This design was run with modified .lib files in place of the original ASAP7 PDK's. Gate delays, capacitances and power were changed (see the excerpt below), so these are not the results of the original ASAP7. The PDK's .lef, .gds and wire RC files are unchanged.

--- config.mk ---
export PLATFORM = asap7
export DESIGN_NAME = uart_rx_frame_parser
export DESIGN_NICKNAME = d
export VERILOG_FILES = /design/src/rtl/uart_rx_frame_parser.sv
export SDC_FILE = /design/constraint.sdc
export NUM_CORES = 1
export LEC_CHECK = 0
export ABC_AREA = 0
export BUFFER_PORTS_ARGS = -buffer_cell BUFx2_ASAP7_75t_R
export CAP_MARGIN = 25
export CELL_PAD_IN_SITES_DETAIL_PLACEMENT = 1
export CELL_PAD_IN_SITES_GLOBAL_PLACEMENT = 2
export CORE_ASPECT_RATIO = 1.25
export CORE_UTILIZATION = 47
export CORNER = TC
export CTS_BUF_LIST = BUFx4_ASAP7_75t_R BUFx8_ASAP7_75t_R
export CTS_CLUSTER_SIZE = 30
export DETAILED_ROUTE_END_ITERATION = 6
export GPL_ROUTABILITY_DRIVEN = 0
export MAX_ROUTING_LAYER = M5
export PLACE_DENSITY_LB_ADDON = 0.3
export SLEW_MARGIN = 20
export SYNTH_ARGS = -nofsm -noshare
export SYNTH_HDL_FRONTEND = slang
export SYNTH_SLANG_ARGS = --single-unit
export TC_NLDM_LIB_FILES = /design/modified/asap7sc7p5t_AO_RVT_TT_nldm_211120.lib /design/modified/asap7sc7p5t_INVBUF_RVT_TT_nldm_220122.lib /design/modified/asap7sc7p5t_OA_RVT_TT_nldm_211120.lib /design/modified/asap7sc7p5t_SIMPLE_RVT_TT_nldm_211120.lib /design/modified/asap7sc7p5t_SEQ_RVT_TT_nldm_220123.lib
--- constraint.sdc ---
# times in ps, capacitances in fF
create_clock -name clk -period 725 [get_ports clk]
set_input_delay 217.5 -clock clk [delete_from_list [all_inputs] [get_ports clk]]
set_output_delay 217.5 -clock clk [all_outputs]
set_load 5 [all_outputs]
--- src/rtl/uart_rx_frame_parser.sv ---
// Frame parser behind the UART receiver: SYNC, CMD, LEN, payload, XOR checksum.
// Payload is buffered and released on a valid/ready stream only after the checksum verifies.
module uart_rx_frame_parser #(
    parameter logic [7:0]  SYNC_BYTE      = 8'hA5,
    parameter int unsigned MAX_LEN        = 16,
    parameter int unsigned TIMEOUT_CYCLES = 1_000_000
) (
    input  logic       clk,
    input  logic       rst_n,
    input  logic [7:0] rx_data,
    input  logic       rx_done,
    output logic [7:0] cmd,
    output logic [7:0] pl_data,
    output logic       pl_valid,
    input  logic       pl_ready,
    output logic       pl_last,
    output logic       frame_ok,
    output logic       frame_err,
    output logic [1:0] err_code
);

    localparam int unsigned IW = (MAX_LEN > 1) ? $clog2(MAX_LEN) : 1;
    localparam int unsigned TW = $clog2(TIMEOUT_CYCLES + 1);

    typedef enum logic [2:0] {HUNT, S_CMD, S_LEN, S_PAY, S_CHK, DRAIN} state_t;

    state_t        state, state_d;
    logic [7:0]    cmd_r, len_r, chk;
    logic [IW-1:0] wr_idx, rd_idx;
    logic [TW-1:0] tmo_cnt;
    logic [7:0]    pl_buf [MAX_LEN];

    logic          in_frame, tmo_hit, rd_last, handshake;
    logic          ok_d, err_d;
    logic [1:0]    code_d;

    always_ff @(posedge clk or negedge rst_n) begin
        if (!rst_n) state <= HUNT;
        else        state <= state_d;
    end

    always_comb begin
        in_frame  = (state == S_CMD) || (state == S_LEN) || (state == S_PAY) || (state == S_CHK);
        // A byte in the expiry cycle clears the counter instead, so it wins over the timeout
        tmo_hit   = in_frame && !rx_done && (tmo_cnt == TW'(TIMEOUT_CYCLES - 1));
        rd_last   = (8'(rd_idx) == len_r - 8'd1);
        handshake = (state == DRAIN) && pl_ready;
        state_d   = state;
        ok_d      = 1'b0;
        err_d     = 1'b0;
        code_d    = err_code;
        if (tmo_hit) begin
            state_d = HUNT;
            err_d   = 1'b1;
            code_d  = 2'd2;
        end else begin
            case (state)
                HUNT: if (rx_done && rx_data == SYNC_BYTE) state_d = S_CMD;
                S_CMD: if (rx_done) state_d = S_LEN;
                S_LEN: if (rx_done) begin
                    if (rx_data > 8'(MAX_LEN)) begin
                        state_d = HUNT;
                        err_d   = 1'b1;
                        code_d  = 2'd1;
                    end else if (rx_data == 8'd0) begin
                        state_d = S_CHK;
                    end else begin
                        state_d = S_PAY;
                    end
                end
                S_PAY: if (rx_done && 8'(wr_idx) == len_r - 8'd1) state_d = S_CHK;
                S_CHK: if (rx_done) begin
                    if (rx_data == chk) begin
                        ok_d    = 1'b1;
                        state_d = (len_r != 8'd0) ? DRAIN : HUNT;
                    end else begin
                        state_d = HUNT;
                        err_d   = 1'b1;
                        code_d  = 2'd0;
                    end
                end
                DRAIN: begin
                    if (rx_done) begin
                        err_d  = 1'b1;
                        code_d = 2'd3;
                    end
                    if (handshake && rd_last) state_d = HUNT;
                end
                default: state_d = HUNT;
            endcase
        end
    end

    assign pl_valid = (state == DRAIN);
    assign pl_last  = pl_valid && rd_last;
    assign pl_data  = pl_buf[rd_idx];

    always_ff @(posedge clk or negedge rst_n) begin
        if (!rst_n) begin
            cmd       <= '0;
            cmd_r     <= '0;
            len_r     <= '0;
            chk       <= '0;
            wr_idx    <= '0;
            rd_idx    <= '0;
            tmo_cnt   <= '0;
            frame_ok  <= 1'b0;
            frame_err <= 1'b0;
            err_code  <= '0;
        end else begin
            frame_ok  <= ok_d;
            frame_err <= err_d;
            err_code  <= code_d;
            if (!in_frame || rx_done || tmo_hit) tmo_cnt <= '0;
            else                                 tmo_cnt <= tmo_cnt + 1'b1;
            if (rx_done) begin
                case (state)
                    S_CMD: begin
                        cmd_r <= rx_data;
                        chk   <= rx_data;
                    end
                    S_LEN: begin
                        len_r  <= rx_data;
                        chk    <= chk ^ rx_data;
                        wr_idx <= '0;
                    end
                    S_PAY: begin
                        chk    <= chk ^ rx_data;
                        wr_idx <= wr_idx + 1'b1;
                    end
                    default: ;
                endcase
            end
            if (ok_d) begin
                cmd    <= cmd_r;
                rd_idx <= '0;
            end else if (handshake) begin
                rd_idx <= rd_idx + 1'b1;
            end
        end
    end

    // Payload storage deliberately has no reset
    always_ff @(posedge clk) begin
        if (state == S_PAY && rx_done) pl_buf[wr_idx] <= rx_data;
    end

endmodule

--- asap7_excerpts/config.mk ---
# From asap7/config.mk (excerpt)
# The design's config.mk overrides what is set with ?=.
export DONT_USE_CELLS          = *x1p*_ASAP7* *xp*_ASAP7*
export DONT_USE_CELLS          += SDF* ICG*
export IO_PLACER_H             ?= M4
export IO_PLACER_V             ?= M5
export PLACE_DENSITY ?= 0.60
export MIN_ROUTING_LAYER       ?= M2
export MIN_CLK_ROUTING_LAYER   ?= M4
export MAX_ROUTING_LAYER       ?= M7
--- asap7_excerpts/tech.lef ---
# From asap7/lef/asap7_tech_1x_201209.lef (excerpt)
LAYER M1
  TYPE ROUTING ;
  DIRECTION VERTICAL ;
  PITCH 0.036 ;
  WIDTH 0.018 ;
END M1
LAYER M2
  TYPE ROUTING ;
  DIRECTION HORIZONTAL ;
  WIDTH 0.018 ;
  PITCH 0.045 0.036 ;
END M2
LAYER M3
  TYPE ROUTING ;
  DIRECTION VERTICAL ;
  PITCH 0.036 ;
  WIDTH 0.018 ;
END M3
LAYER M4
  TYPE ROUTING ;
  DIRECTION HORIZONTAL ;
  PITCH 0.048 ;
  WIDTH 0.024 ;
END M4
LAYER M5
  TYPE ROUTING ;
  DIRECTION VERTICAL ;
  PITCH 0.048 ;
  WIDTH 0.024 ;
END M5
LAYER M6
  TYPE ROUTING ;
  DIRECTION HORIZONTAL ;
  PITCH 0.064 ;
  WIDTH 0.032 ;
END M6
LAYER M7
  TYPE ROUTING ;
  DIRECTION VERTICAL ;
  PITCH 0.064 ;
  WIDTH 0.032 ;
  TYPE ROUTING ;
  DIRECTION VERTICAL ;
END M7
# From asap7/lef/asap7sc7p5t_28_R_1x_220121a.lef (excerpt)
SITE asap7sc7p5t
  CLASS CORE ;
  SIZE 0.054 BY 0.270 ;
END asap7sc7p5t
--- asap7_excerpts/setRC.tcl ---
# From asap7/setRC.tcl (excerpt)
# kohm/um and fF/um, for estimates until the routed wires are extracted.
set_layer_rc -layer M2 -resistance 4.62311E-02 -capacitance 1.84542E-01
set_layer_rc -layer M3 -resistance 3.63251E-02 -capacitance 1.53955E-01
set_layer_rc -layer M4 -resistance 2.03083E-02 -capacitance 1.89434E-01
set_layer_rc -layer M5 -resistance 1.93005E-02 -capacitance 1.71593E-01
set_layer_rc -layer M6 -resistance 1.18619E-02 -capacitance 1.76146E-01
set_layer_rc -layer M7 -resistance 1.25311E-02 -capacitance 1.47030E-01
set_wire_rc -signal -resistance 3.23151E-02 -capacitance 1.73323E-01
set_wire_rc -clock -resistance 5.13971E-02 -capacitance 1.44549E-01
--- asap7_excerpts/modified/cells.lib ---
/* modified .lib (not the original values) */
/* An excerpt, not the whole library; the values are the modified ones that the flow read. It holds,
   for a selection of cell families, the type with the most instances after synthesis of run 1. Some
   cells of the worst setup path after layout of run 1 are included. Some of that path's arcs have
   their delay table, with only the index points near the path's slews and loads. Where several
   tables fit an arc's edges, the slowest sets its delay; tables that set no delay on this path are
   left out. The other tables are samples, cut to their first index points. Units and nominal
   conditions, the same in each file, are given once. Other cells, attributes and tables are
   omitted. */
/* /design/modified/asap7sc7p5t_AO_RVT_TT_nldm_211120.lib (modified) */
library (asap7sc7p5t_AO_RVT_TT_nldm_211120) {
  delay_model : table_lookup;
  capacitive_load_unit (1,ff);
  leakage_power_unit : "1pW";
  time_unit : "1ps";
  voltage_unit : "1V";
  nom_voltage : 0.7;
  lu_table_template (delay_template_7x7_x1) {
    variable_1 : input_net_transition;
    variable_2 : total_output_net_capacitance;
  }
  power_lut_template (power_template_7x7_x1) {
    variable_1 : input_transition_time;
    variable_2 : total_output_net_capacitance;
  }
  cell (AO21x1_ASAP7_75t_R) {
    area : 0.08748;
    leakage_power () {
      value : 145.6;
    }
    pin (Y) {
      direction : output;
      function : "(A1 * A2) + (B)";
      timing () {
        related_pin : "A2";
        timing_sense : positive_unate;
        timing_type : combinational;
        cell_fall (delay_template_7x7_x1) {
          index_1 ("5, 10, 20");
          index_2 ("1.44, 2.88");
          values ( \
            "18.6284, 23.0739", \
            "19.8399, 24.1969", \
            "22.3978, 26.8327" \
          );
        }
      }
      internal_power () {
        related_pin : "B";
        when : "(!A1 * !A2)";
        rise_power (power_template_7x7_x1) {
          index_1 ("5, 10, 20");
          index_2 ("0.72, 1.44, 2.88");
          values ( \
            "0.0879326, 0.0914596, 0.0943472", \
            "0.0843134, 0.0876412, 0.0906349", \
            "0.0807673, 0.0835719, 0.0873497" \
          );
        }
      }
    }
    pin (A1) {
      direction : input;
      capacitance : 0.728393;
    }
    pin (A2) {
      direction : input;
      capacitance : 0.746726;
    }
    pin (B) {
      direction : input;
      capacitance : 0.747665;
    }
  }
}
/* /design/modified/asap7sc7p5t_INVBUF_RVT_TT_nldm_220122.lib (modified) */
library (asap7sc7p5t_INVBUF_RVT_TT_nldm_211120) {
  lu_table_template (delay_template_7x7_x1) {
    variable_1 : input_net_transition;
    variable_2 : total_output_net_capacitance;
  }
  cell (BUFx2_ASAP7_75t_R) {
    area : 0.0729;
    leakage_power () {
      value : 286.495;
    }
    pin (Y) {
      direction : output;
      function : "A";
      timing () {
        related_pin : "A";
        timing_sense : positive_unate;
        timing_type : combinational;
        cell_fall (delay_template_7x7_x1) {
          index_1 ("10, 20");
          index_2 ("2.88, 5.76");
          values ( \
            "22.7602, 27.9183", \
            "26.2827, 31.3752" \
          );
        }
      }
    }
    pin (A) {
      direction : input;
      capacitance : 0.731962;
    }
  }
  cell (INVx1_ASAP7_75t_R) {
    area : 0.04374;
    leakage_power () {
      value : 61.3906;
    }
    pin (Y) {
      direction : output;
      function : "!A";
      timing () {
        related_pin : "A";
        timing_sense : negative_unate;
        timing_type : combinational;
        cell_rise (delay_template_7x7_x1) {
          index_1 ("20, 40, 80");
          index_2 ("23.04, 46.08");
          values ( \
            "83.42, 158.655", \
            "89.4723, 164.997", \
            "102.115, 177.218" \
          );
        }
      }
    }
    pin (A) {
      direction : input;
      capacitance : 0.799707;
    }
  }
}
/* /design/modified/asap7sc7p5t_OA_RVT_TT_nldm_211120.lib (modified) */
library (asap7sc7p5t_OA_RVT_TT_nldm_211120) {
  lu_table_template (delay_template_7x7_x1) {
    variable_1 : input_net_transition;
    variable_2 : total_output_net_capacitance;
  }
  cell (OA211x2_ASAP7_75t_R) {
    area : 0.11664;
    leakage_power () {
      value : 356.503;
    }
    pin (Y) {
      direction : output;
      function : "(A1 * B * C) + (A2 * B * C)";
      timing () {
        related_pin : "B";
        timing_sense : positive_unate;
        timing_type : combinational;
        when : "(A1 * A2 * C)";
        cell_fall (delay_template_7x7_x1) {
          index_1 ("20, 40");
          index_2 ("1.44, 2.88, 5.76");
          values ( \
            "28.8978, 31.7945, 36.4266", \
            "34.364, 37.2224, 41.8912" \
          );
        }
      }
    }
    pin (A1) {
      direction : input;
      capacitance : 0.556425;
    }
    pin (A2) {
      direction : input;
      capacitance : 0.589275;
    }
    pin (B) {
      direction : input;
      capacitance : 0.448946;
    }
    pin (C) {
      direction : input;
      capacitance : 0.461078;
    }
  }
  cell (OA21x2_ASAP7_75t_R) {
    area : 0.10206;
    pin (Y) {
      direction : output;
      function : "(A1 * B) + (A2 * B)";
      timing () {
        related_pin : "A2";
        timing_sense : positive_unate;
        timing_type : combinational;
        cell_fall (delay_template_7x7_x1) {
          index_1 ("5, 10, 20");
          index_2 ("1.44, 2.88, 5.76");
          values ( \
            "17.0997, 19.5861, 23.719", \
            "18.0812, 20.5757, 24.6983", \
            "20.3496, 22.8432, 26.9763" \
          );
        }
      }
    }
    pin (A1) {
      direction : input;
      capacitance : 0.63234;
    }
    pin (A2) {
      direction : input;
      capacitance : 0.666776;
    }
    pin (B) {
      direction : input;
      capacitance : 0.652826;
    }
  }
}
/* /design/modified/asap7sc7p5t_SIMPLE_RVT_TT_nldm_211120.lib (modified) */
library (asap7sc7p5t_SIMPLE_RVT_TT_nldm_211120) {
  lu_table_template (delay_template_7x7_x1) {
    variable_1 : input_net_transition;
    variable_2 : total_output_net_capacitance;
  }
  power_lut_template (power_template_7x7_x1) {
    variable_1 : input_transition_time;
    variable_2 : total_output_net_capacitance;
  }
  cell (AND3x1_ASAP7_75t_R) {
    area : 0.08748;
    leakage_power () {
      value : 137.034;
    }
    pin (Y) {
      direction : output;
      function : "(A * B * C)";
      timing () {
        related_pin : "A";
        timing_sense : positive_unate;
        timing_type : combinational;
        cell_rise (delay_template_7x7_x1) {
          index_1 ("5, 10, 20");
          index_2 ("0.72, 1.44");
          values ( \
            "14.6751, 17.2094", \
            "15.5433, 18.1092", \
            "17.4636, 19.9557" \
          );
        }
      }
    }
    pin (A) {
      direction : input;
      capacitance : 0.660526;
    }
    pin (B) {
      direction : input;
      capacitance : 0.619377;
    }
    pin (C) {
      direction : input;
      capacitance : 0.618565;
    }
  }
  cell (NAND2x1_ASAP7_75t_R) {
    area : 0.08748;
    leakage_power () {
      value : 233.563;
    }
    pin (Y) {
      direction : output;
      function : "(!A) + (!B)";
      timing () {
        related_pin : "A";
        timing_sense : negative_unate;
        timing_type : combinational;
        cell_fall (delay_template_7x7_x1) {
          index_1 ("160, 320");
          index_2 ("0.72, 1.44, 2.88");
          values ( \
            "15.657, 20.5717, 28.2245", \
            "16.1714, 23.444, 34.4672" \
          );
        }
      }
    }
    pin (A) {
      direction : input;
      capacitance : 1.0991;
    }
    pin (B) {
      direction : input;
      capacitance : 1.09927;
    }
  }
  cell (NOR2x1_ASAP7_75t_R) {
    area : 0.08748;
    leakage_power () {
      value : 205.978;
    }
    pin (Y) {
      direction : output;
      function : "(!A * !B)";
      timing () {
        related_pin : "A";
        timing_sense : negative_unate;
        timing_type : combinational;
        cell_rise (delay_template_7x7_x1) {
          index_1 ("5, 10, 20");
          index_2 ("0.72, 1.44");
          values ( \
            "9.78094, 12.7377", \
            "11.3655, 14.3456", \
            "13.8814, 17.1975" \
          );
        }
      }
      internal_power () {
        related_pin : "B";
        rise_power (power_template_7x7_x1) {
          index_1 ("5, 10");
          index_2 ("0.72, 1.44");
          values ( \
            "0.266855, 0.272085", \
            "0.258394, 0.266442" \
          );
        }
      }
    }
    pin (A) {
      direction : input;
      capacitance : 1.07146;
    }
    pin (B) {
      direction : input;
      capacitance : 1.08838;
    }
  }
  cell (OR3x1_ASAP7_75t_R) {
    area : 0.08748;
    leakage_power () {
      value : 163.986;
    }
    pin (Y) {
      direction : output;
      function : "(A) + (B) + (C)";
      timing () {
        related_pin : "A";
        timing_sense : positive_unate;
        timing_type : combinational;
        cell_rise (delay_template_7x7_x1) {
          index_1 ("5, 10");
          index_2 ("0.72, 1.44, 2.88");
          values ( \
            "9.84548, 12.1101, 16.4137", \
            "11.0855, 13.3458, 17.6563" \
          );
        }
      }
    }
    pin (A) {
      direction : input;
      capacitance : 0.703896;
    }
    pin (B) {
      direction : input;
      capacitance : 0.658144;
    }
    pin (C) {
      direction : input;
      capacitance : 0.658484;
    }
  }
  cell (TIEHIx1_ASAP7_75t_R) {
    area : 0.04374;
    leakage_power () {
      value : 1.42924;
    }
    pin (H) {
      direction : output;
      function : "1";
    }
  }
  cell (XNOR2x2_ASAP7_75t_R) {
    area : 0.16038;
    leakage_power () {
      value : 305.133;
    }
    pin (Y) {
      direction : output;
      function : "(A * B) + (!A * !B)";
      timing () {
        related_pin : "A";
        timing_sense : positive_unate;
        timing_type : combinational;
        when : "B";
        cell_rise (delay_template_7x7_x1) {
          index_1 ("5, 10, 20");
          index_2 ("1.44, 2.88");
          values ( \
            "17.6518, 20.6308", \
            "18.5825, 21.5612", \
            "20.3947, 23.3635" \
          );
        }
      }
    }
    pin (A) {
      direction : input;
      capacitance : 1.17691;
    }
    pin (B) {
      direction : input;
      capacitance : 1.13782;
    }
  }
}
/* /design/modified/asap7sc7p5t_SEQ_RVT_TT_nldm_220123.lib (modified) */
library (asap7sc7p5t_SEQ_RVT_TT_nldm_220123) {
  lu_table_template (delay_template_7x7) {
    variable_1 : input_net_transition;
    variable_2 : total_output_net_capacitance;
  }
  power_lut_template (passive_power_template_7x1) {
    variable_1 : input_transition_time;
  }
  cell (DFFASRHQNx1_ASAP7_75t_R) {
    area : 0.37908;
    pin (QN) {
      direction : output;
      function : "IQN";
      timing () {
        related_pin : "CLK";
        timing_sense : non_unate;
        timing_type : rising_edge;
        cell_fall (delay_template_7x7) {
          index_1 ("10, 20, 40, 80");
          index_2 ("1.44, 2.88, 5.76");
          values ( \
            "58.6607, 67.5665, 80.727", \
            "61.9526, 70.8601, 84.0229", \
            "67.5043, 76.4144, 89.5812", \
            "75.5581, 84.4708, 97.6412" \
          );
        }
      }
    }
    pin (CLK) {
      direction : input;
      capacitance : 0.634172;
    }
    pin (D) {
      direction : input;
      capacitance : 0.7695;
    }
    pin (RESETN) {
      direction : input;
      capacitance : 1.01351;
    }
    pin (SETN) {
      direction : input;
      capacitance : 1.47885;
    }
    ff (IQN,IQNN) {
      clear : "!SETN";
      clocked_on : "CLK";
      next_state : "!D";
      preset : "!RESETN";
    }
  }
  cell (DFFHQNx1_ASAP7_75t_R) {
    area : 0.2916;
    leakage_power () {
      value : 572.045;
    }
    pin (QN) {
      direction : output;
      function : "IQN";
    }
    pin (CLK) {
      direction : input;
      capacitance : 0.650388;
      internal_power () {
        when : "(!D * !QN)";
        fall_power (passive_power_template_7x1) {
          index_1 ("5, 10, 20");
          values ( \
            "0.688604, 0.684486, 0.677407" \
          );
        }
      }
    }
    pin (D) {
      direction : input;
      capacitance : 0.765586;
    }
    ff (IQN,IQNN) {
      clocked_on : "CLK";
      next_state : "!D";
    }
  }
}
The following results are with the modified .lib, not the original.
# Cells and area after synthesis of run 1, for the excerpt's cell types
# synth_cell_usage
lib_cell,count,area_um2
AO21x1,184,16.096
NOR2x1,142,12.422
DFFHQNx1,128,37.325
NAND2x1,83,7.261
INVx1,82,3.587
DFFASRHQNx1,67,25.398
BUFx2,54,3.937
AND3x1,53,4.636
OA211x2,50,5.832
OA21x2,34,3.470
OR3x1,25,2.187
XNOR2x2,17,2.726
TIEHIx1,1,0.044
types not in the excerpt (22),151,16.300
all cells,1071,141.222

# Slew, load and delay along the final worst setup path of run 1
# With extracted wires. A load is pins plus wire; the timer also models wire resistance, so a delay can differ from the table's value at that load.
# layout_path_start
kind,reg-to-output
launch_clock_arrival_ps,87.9
# layout_path_arcs
lib_cell,pins,edges,wire_delay_in_ps,input_slew_ps,load_cap_fF,arc_delay_ps
DFFASRHQNx1,CLK->QN,rise->fall,0.0,22.2,2.57,69.5
INVx1,A->Y,fall->rise,0.1,35.7,29.57,103.0
NAND2x1,A->Y,rise->fall,13.8,237.4,0.53,14.3
OA211x2,B->Y,fall->fall,0.0,24.3,0.83,28.8
AO21x1,B->Y,fall->fall,0.1,12.9,0.75,19.5
OA21x2,A2->Y,fall->fall,0.1,11.8,1.21,18.1
AO21x1,A2->Y,fall->fall,0.2,9.9,1.47,19.8
BUFx2,A->Y,fall->fall,0.3,14.2,5.26,28.0
# layout_path_end
t_arrival_ps,404.2
required_ps,507.5
path_slack_ps,103.3

The following results are with the modified .lib, not the original.
==> impl_metrics.toml, run 1 <==
[synthesis]
synth.largest_area_cell = "DFFHQNx1"
synth_seq_area_share = 0.444
yosys_register_bits = 195
synth.area.top_cells = "DFFHQNx1 (26%), DFFASRHQNx1 (18%), AO21x1 (11%)"
synth_warnings = 1
yosys.cell_types.count = 35
synthCells = 1071
synth_top_area_share = 0.264
netlist_area_um2 = 141
syn_area_per_cell_um2 = 0.132

[clock_network]
path_clk_slew_ps = 23
htree_levels = 4
cts_root_buf = "BUFx4"
clock_latency_ps = 90
cts_tree = "built"
cts_setup_buffers = 0
clk_path_buf_depth = 2
cts_resized = 0
cts_made_buffers = 17
ctsHoldBuffers = 0
numClockSinks = 195

[hold_path]
hold_path_depth = 1
min-delay-start = "pl_buf[13][5]"
min_path_type = "reg2reg"
min_to = "pl_buf[13][5]"

[status]
status = "completed"

[worst_setup_path]
reg2reg_depth = 7
critical_path_class = "reg2out"
worstSetupStartpointType = "register"
r2r-end = "pl_buf[1][0]"
critPathCaptureType = "output port"
ff2ff_setup_slack_ps = 374
critPathRequiredTime_ps = 507
critPathMaxFanout = 31
cp.arrival_ps = 404
r2r-start = "state[1]"
startpoint = "rd_idx[0]"

[timing]
fmax_mhz = 1610
fin_setup_tns_ps = 0
tightest_slew_ps = 238
hold_ws_ps = 51.7
hold_viol_final = 0
rsz0062_at_grt = "no"
fin_skew_ps = 7.53
postLayoutSetupSlackWorst_ps = 103
fin_crit_ps = 622
slew_headroom = 0.257
setup_viol = 0
fin_crit_sh = 0.857
drv_slew = 0

[cells_and_area]
fin_area_um2 = 150
drive_above_1_share = 0.222
final_cells = 1275
fill_cells = 1991
syn_to_final_growth_pct = 5.89
seq_area_um2 = 62.7
multi_input_area_um2 = 69.1
antenna_cells = 0
finalCoreUtilization = 0.505
finalNetCount = 1132

[floorplan]
die_area_um2 = 374
row_count = 71
fp.dieH_um = 21.4
start_util = 0.477
ios = 34
core_um2 = 296
die_w_um = 17.5

[detailed_routing]
wl_m2_um = 1190
first_pass_iters = 3
wl_m3_um = 1480
m4WireLength_um = 150
dr.first_iter.drc_count = 155
viasPerCell = 7.15
drc = 0
drt-total-wl_um = 2850
dr_total_vias = 9112
drtAntennaViolNets = 0
routedWlPerCell_um = 2.24

[global_route]
grt_max_degree = 83
grt_pass1_vias = 8735
gr-total-overflow = 0
grt_first_pass_wirelength_um = 4480
grt_usage = 0.122

[placed_design]
post-dp-hpwl_um = 1800
post-place-ws_ps = 196
place_area_um2 = 145
dp_cells = 1243
io_buffers = 33

[pwr]
p_per_area_nw_per_um2 = 8760
p_total_mw = 1.31
leakagePower_nw = 242
ir_worst_vdd_mv = 3.71

[job]
maxCapViolations = 0
[registers in the layout (all words and copies together) (netlist names)]
name	flops
pl_buf	128
err_code	2
chk	8
frame_ok	1
cmd	8
rd_idx	4
len_r	8
state	3
tmo_cnt	20
cmd_r	8
wr_idx	4
frame_err	1
[how the worst max path moves through the flow]
stage / to / slack (ps)
2_1_floorplan: pl_data[5] / 268
3_3_place_gp: pl_data[4] / 200
3_5_place_dp: pl_data[4] / 196
4_1_cts: pl_data[4] / 95
5_1_grt: pl_data[5] / 82
6_report: pl_data[5] / 103
[area by class of cell]
| cell class | count | share of cell area |
|---|---|---|
| tap | 142 | 0.0277 |
| sequential | 195 | 0.419 |
| clock inverter | 14 | 0.00848 |
| inverter | 82 | 0.0240 |
| timing repair buffer | 37 | 0.0189 |
| tie | 67 | 0.0196 |
| multi-input combinational | 720 | 0.462 |
| clock buffer | 18 | 0.0201 |
[worst max-delay path, cell delays in order (launching register included)]
cell and delay, ps:
DFFASRHQNx1 69, INVx1 103, NAND2x1 14, OA211x2 29, AO21x1 19, OA21x2 18
AO21x1 20, BUFx2 28
[cell usage in the layout, fill, tap and decap left out, types with 7 or more instances in the layout]
master       count
XNOR2x2         17
OA21x2          34
OR4x1            8
NAND2x1         83
NOR2x1         142
OR3x1           25
AO21x1         184
TIEHIx1         67
DFFHQNx1       128
BUFx8           16
AOI21x1          7
BUFx2           32
XOR2x2          11
AND3x1          53
OA211x2         50
INVx1           82
DFFASRHQNx1     67
OR2x2           20
AND2x2          44
OAI21x1         17
[power by group]
part	leakage [nW]	total (mW)	internal, mW	switching (mW)
clock	9.89	0.220	0.0732	0.147
combinational	138	0.543	0.260	0.283
sequential	94.6	0.546	0.472	0.0744
total	242	1.31	0.805	0.504
[cells in the mapped netlist (all sizes together)]
| cell | number |
|---|---|
| NAND2 | 83 |
| AO31 | 1 |
| OA22 | 1 |
| INV | 82 |
| AND2 | 46 |
| OR4 | 8 |
| BUF | 73 |
| AND5 | 1 |
| TIEHI | 1 |
| AO32 | 2 |
| XOR2 | 11 |
| OR3 | 25 |
| NOR3 | 3 |
| AND3 | 53 |
| DFFHQN | 128 |
| AND4 | 6 |
| AO22 | 1 |
| DFFASRHQN | 67 |
| OA211 | 50 |
| OR5 | 3 |
| AO21 | 184 |
| XNOR2 | 18 |
| OA21 | 34 |
| OAI21 | 17 |
| AOI21 | 7 |
| OR2 | 20 |
| OA33 | 1 |
| NAND3 | 2 |
| OA31 | 1 |
| NOR2 | 142 |
[cell families (layout without fill, tap and decap cells)]
| group | after synthesis | in the layout | synth area share |
|---|---|---|---|
| buffers and inverters | 155 | 151 | 0.0665 |
| AND/OR/NAND/NOR | 392 | 392 | 0.249 |
| XOR/XNOR | 29 | 29 | 0.0330 |
| flip-flops | 195 | 195 | 0.444 |
| other | 1 | 67 | 0.000310 |
| AO/OA/AOI/OAI | 299 | 299 | 0.208 |
[layer usage]
metal  part of all wire  GRT usage  vias up
M1                    -          -     3580
M2                 0.42      0.216     5211
M3                 0.52      0.202      298
M4                0.053     0.0183       23
M5               0.0098     0.0149        0
M6                    0          -        0
M7                    0          -        -
(Power assumes the default switching activity.)
==> inputs of run 2 (changes only) <==
Settings changed: PLACE_DENSITY_LB_ADDON 0.3 to 0.1.
The following results are with the modified .lib, not the original.
==> run 2 against run 1 <==
Net effect: design area is 0.53% higher; utilization is 0.27 points higher; die area stayed put; sequential power hardly changed; register-to-register slack worse by 5 ps; critical path depth is 1 lower; global-route usage is 1.1 points higher; flip-flop and latch count stayed put; combinational power is 1% higher; via count is 0.44% higher.
==> impl_metrics.toml, run 2 (same netlist as run 1, synthesis figures left out) <==
[timing]
setup_viol = 0
tightest_slew_ps = 252
fmax_mhz = 1560
hold_viol_final = 0
fin_crit_ps = 641
rsz0062_at_grt = "no"
drv_slew = 0
fin_setup_tns_ps = 0
slew_headroom = 0.212
fin_crit_sh = 0.884
fin_skew_ps = 7.11

[worst_setup_path]
reg2reg_depth = 7
r2r-start = "state[1]"
r2r-end = "pl_buf[1][0]"
cp-endpoint = "pl_data[3]"
ff2ff_setup_slack_ps = 369
critPathMaxFanout = 62
critPathRequiredTime_ps = 507
worstSetupStartpointType = "register"
cp.arrival_ps = 423
critPathCaptureType = "output port"
startpoint = "rd_idx[1]"
critical_path_class = "reg2out"

[status]
status = "completed"

[cells_and_area]
fin_area_um2 = 150
final_cell_mix = "AO21x1 (184), NOR2x1 (142), DFFHQNx1 (128)"
largest_reg_flops = 128
largest_registers = "pl_buf (128), tmo_cnt (20)"
drive_above_1_share = 0.222
final_common_cell = "AO21x1"
final_cells = 1275
syn_to_final_growth_pct = 6.45
finalNetCount = 1132
regMostFlops = "pl_buf"
antenna_cells = 0

[global_route]
grt_usage = 0.133
grt_pass1_vias = 8647
grt_max_degree = 83
gr-total-overflow = 0
grt_first_pass_wirelength_um = 4760

[floorplan]
fp.dieH_um = 21.4
row_count = 71
die_w_um = 17.5
start_util = 0.477
ios = 34
core_um2 = 296
die_area_um2 = 374

[job]
maxCapViolations = 0

[detailed_routing]
wl_m2_um = 1280
dr.first_iter.drc_count = 165
routedWlPerCell_um = 2.45
viasPerCell = 7.18
first_pass_iters = 5
drt-total-wl_um = 3120
wl_m3_um = 1670
dr_total_vias = 9152
drtAntennaViolNets = 0
m4WireLength_um = 146
drc = 0

[pwr]
p_per_area_nw_per_um2 = 8850
ir_worst_vdd_mv = 4.12
p_total_mw = 1.33
leakagePower_nw = 243

[placed_design]
place_area_um2 = 145
post-dp-hpwl_um = 2020
io_buffers = 33
dp_cells = 1243

[hold_path]
min_path_type = "reg2reg"
min-delay-start = "pl_buf[13][5]"

[clock_network]
clock_latency_ps = 90
cts_resized = 0
path_clk_slew_ps = 24
ctsHoldBuffers = 0
numClockSinks = 195
cts_tree = "built"
cts_setup_buffers = 0
clk_path_buf_depth = 2
htree_levels = 4
cts_made_buffers = 17
cts_root_buf = "BUFx4"
-- run 2: critical path: stages, from the launching register on --
cell and delay [ps]:
DFFASRHQNx1 65, BUFx3 63, OA211x2 70, AO21x1 20, OA21x2 17, AO21x1 18
BUFx2 28
-- run 2: how the worst min path moves through the flow --
| stage | end | cells after the start |
|---|---|---|
| 2_1_floorplan | pl_buf[13][5] | 1 |
| 3_3_place_gp | pl_buf[13][5] | 1 |
| 3_5_place_dp | pl_buf[13][5] | 1 |
| 4_1_cts | pl_buf[13][5] | 1 |
| 5_1_grt | pl_buf[13][5] | 1 |
| 6_report | pl_buf[13][5] | 1 |
-- run 2: routing by layer --
| layer | vias to the layer above | GRT usage | share of wire |
|---|---|---|---|
| M5 | 0 | 0.0156 | 0.0096 |
| M6 | 0 | - | 0 |
| M4 | 27 | 0.0176 | 0.047 |
| M3 | 270 | 0.227 | 0.53 |
| M1 | 3581 | - | - |
| M7 | - | - | 0 |
| M2 | 5274 | 0.232 | 0.41 |
-- run 2: report_power, final --
group / leakage (nW) / switching, mW / internal (mW) / total, mW
Combinational: 138 / 0.288 / 0.261 / 0.549
Clock: 10.8 / 0.156 / 0.0795 / 0.236
Sequential: 94.6 / 0.0746 / 0.471 / 0.546
-- run 2: final cells by class --
type / count / area [µm²]
timing repair buffer: 37 / 2.83
multi-input combinational: 720 / 69.1
clock inverter: 13 / 1.88
clock buffer: 19 / 3.18
tie: 67 / 2.93
tap: 142 / 4.14
inverter: 82 / 3.59
fill: 2036 / 146
sequential: 195 / 62.7
-- run 2: metrics by stage --
step,worst slack [ps],utilization,hold WS [ps]
detailed placement,201,0.491,50.5
global route,74.5,0.508,51.6
finish,84.1,0.508,50.3
floorplan,268,-,48.5
CTS,100,0.508,50.4
global placement,204,0.491,50.4
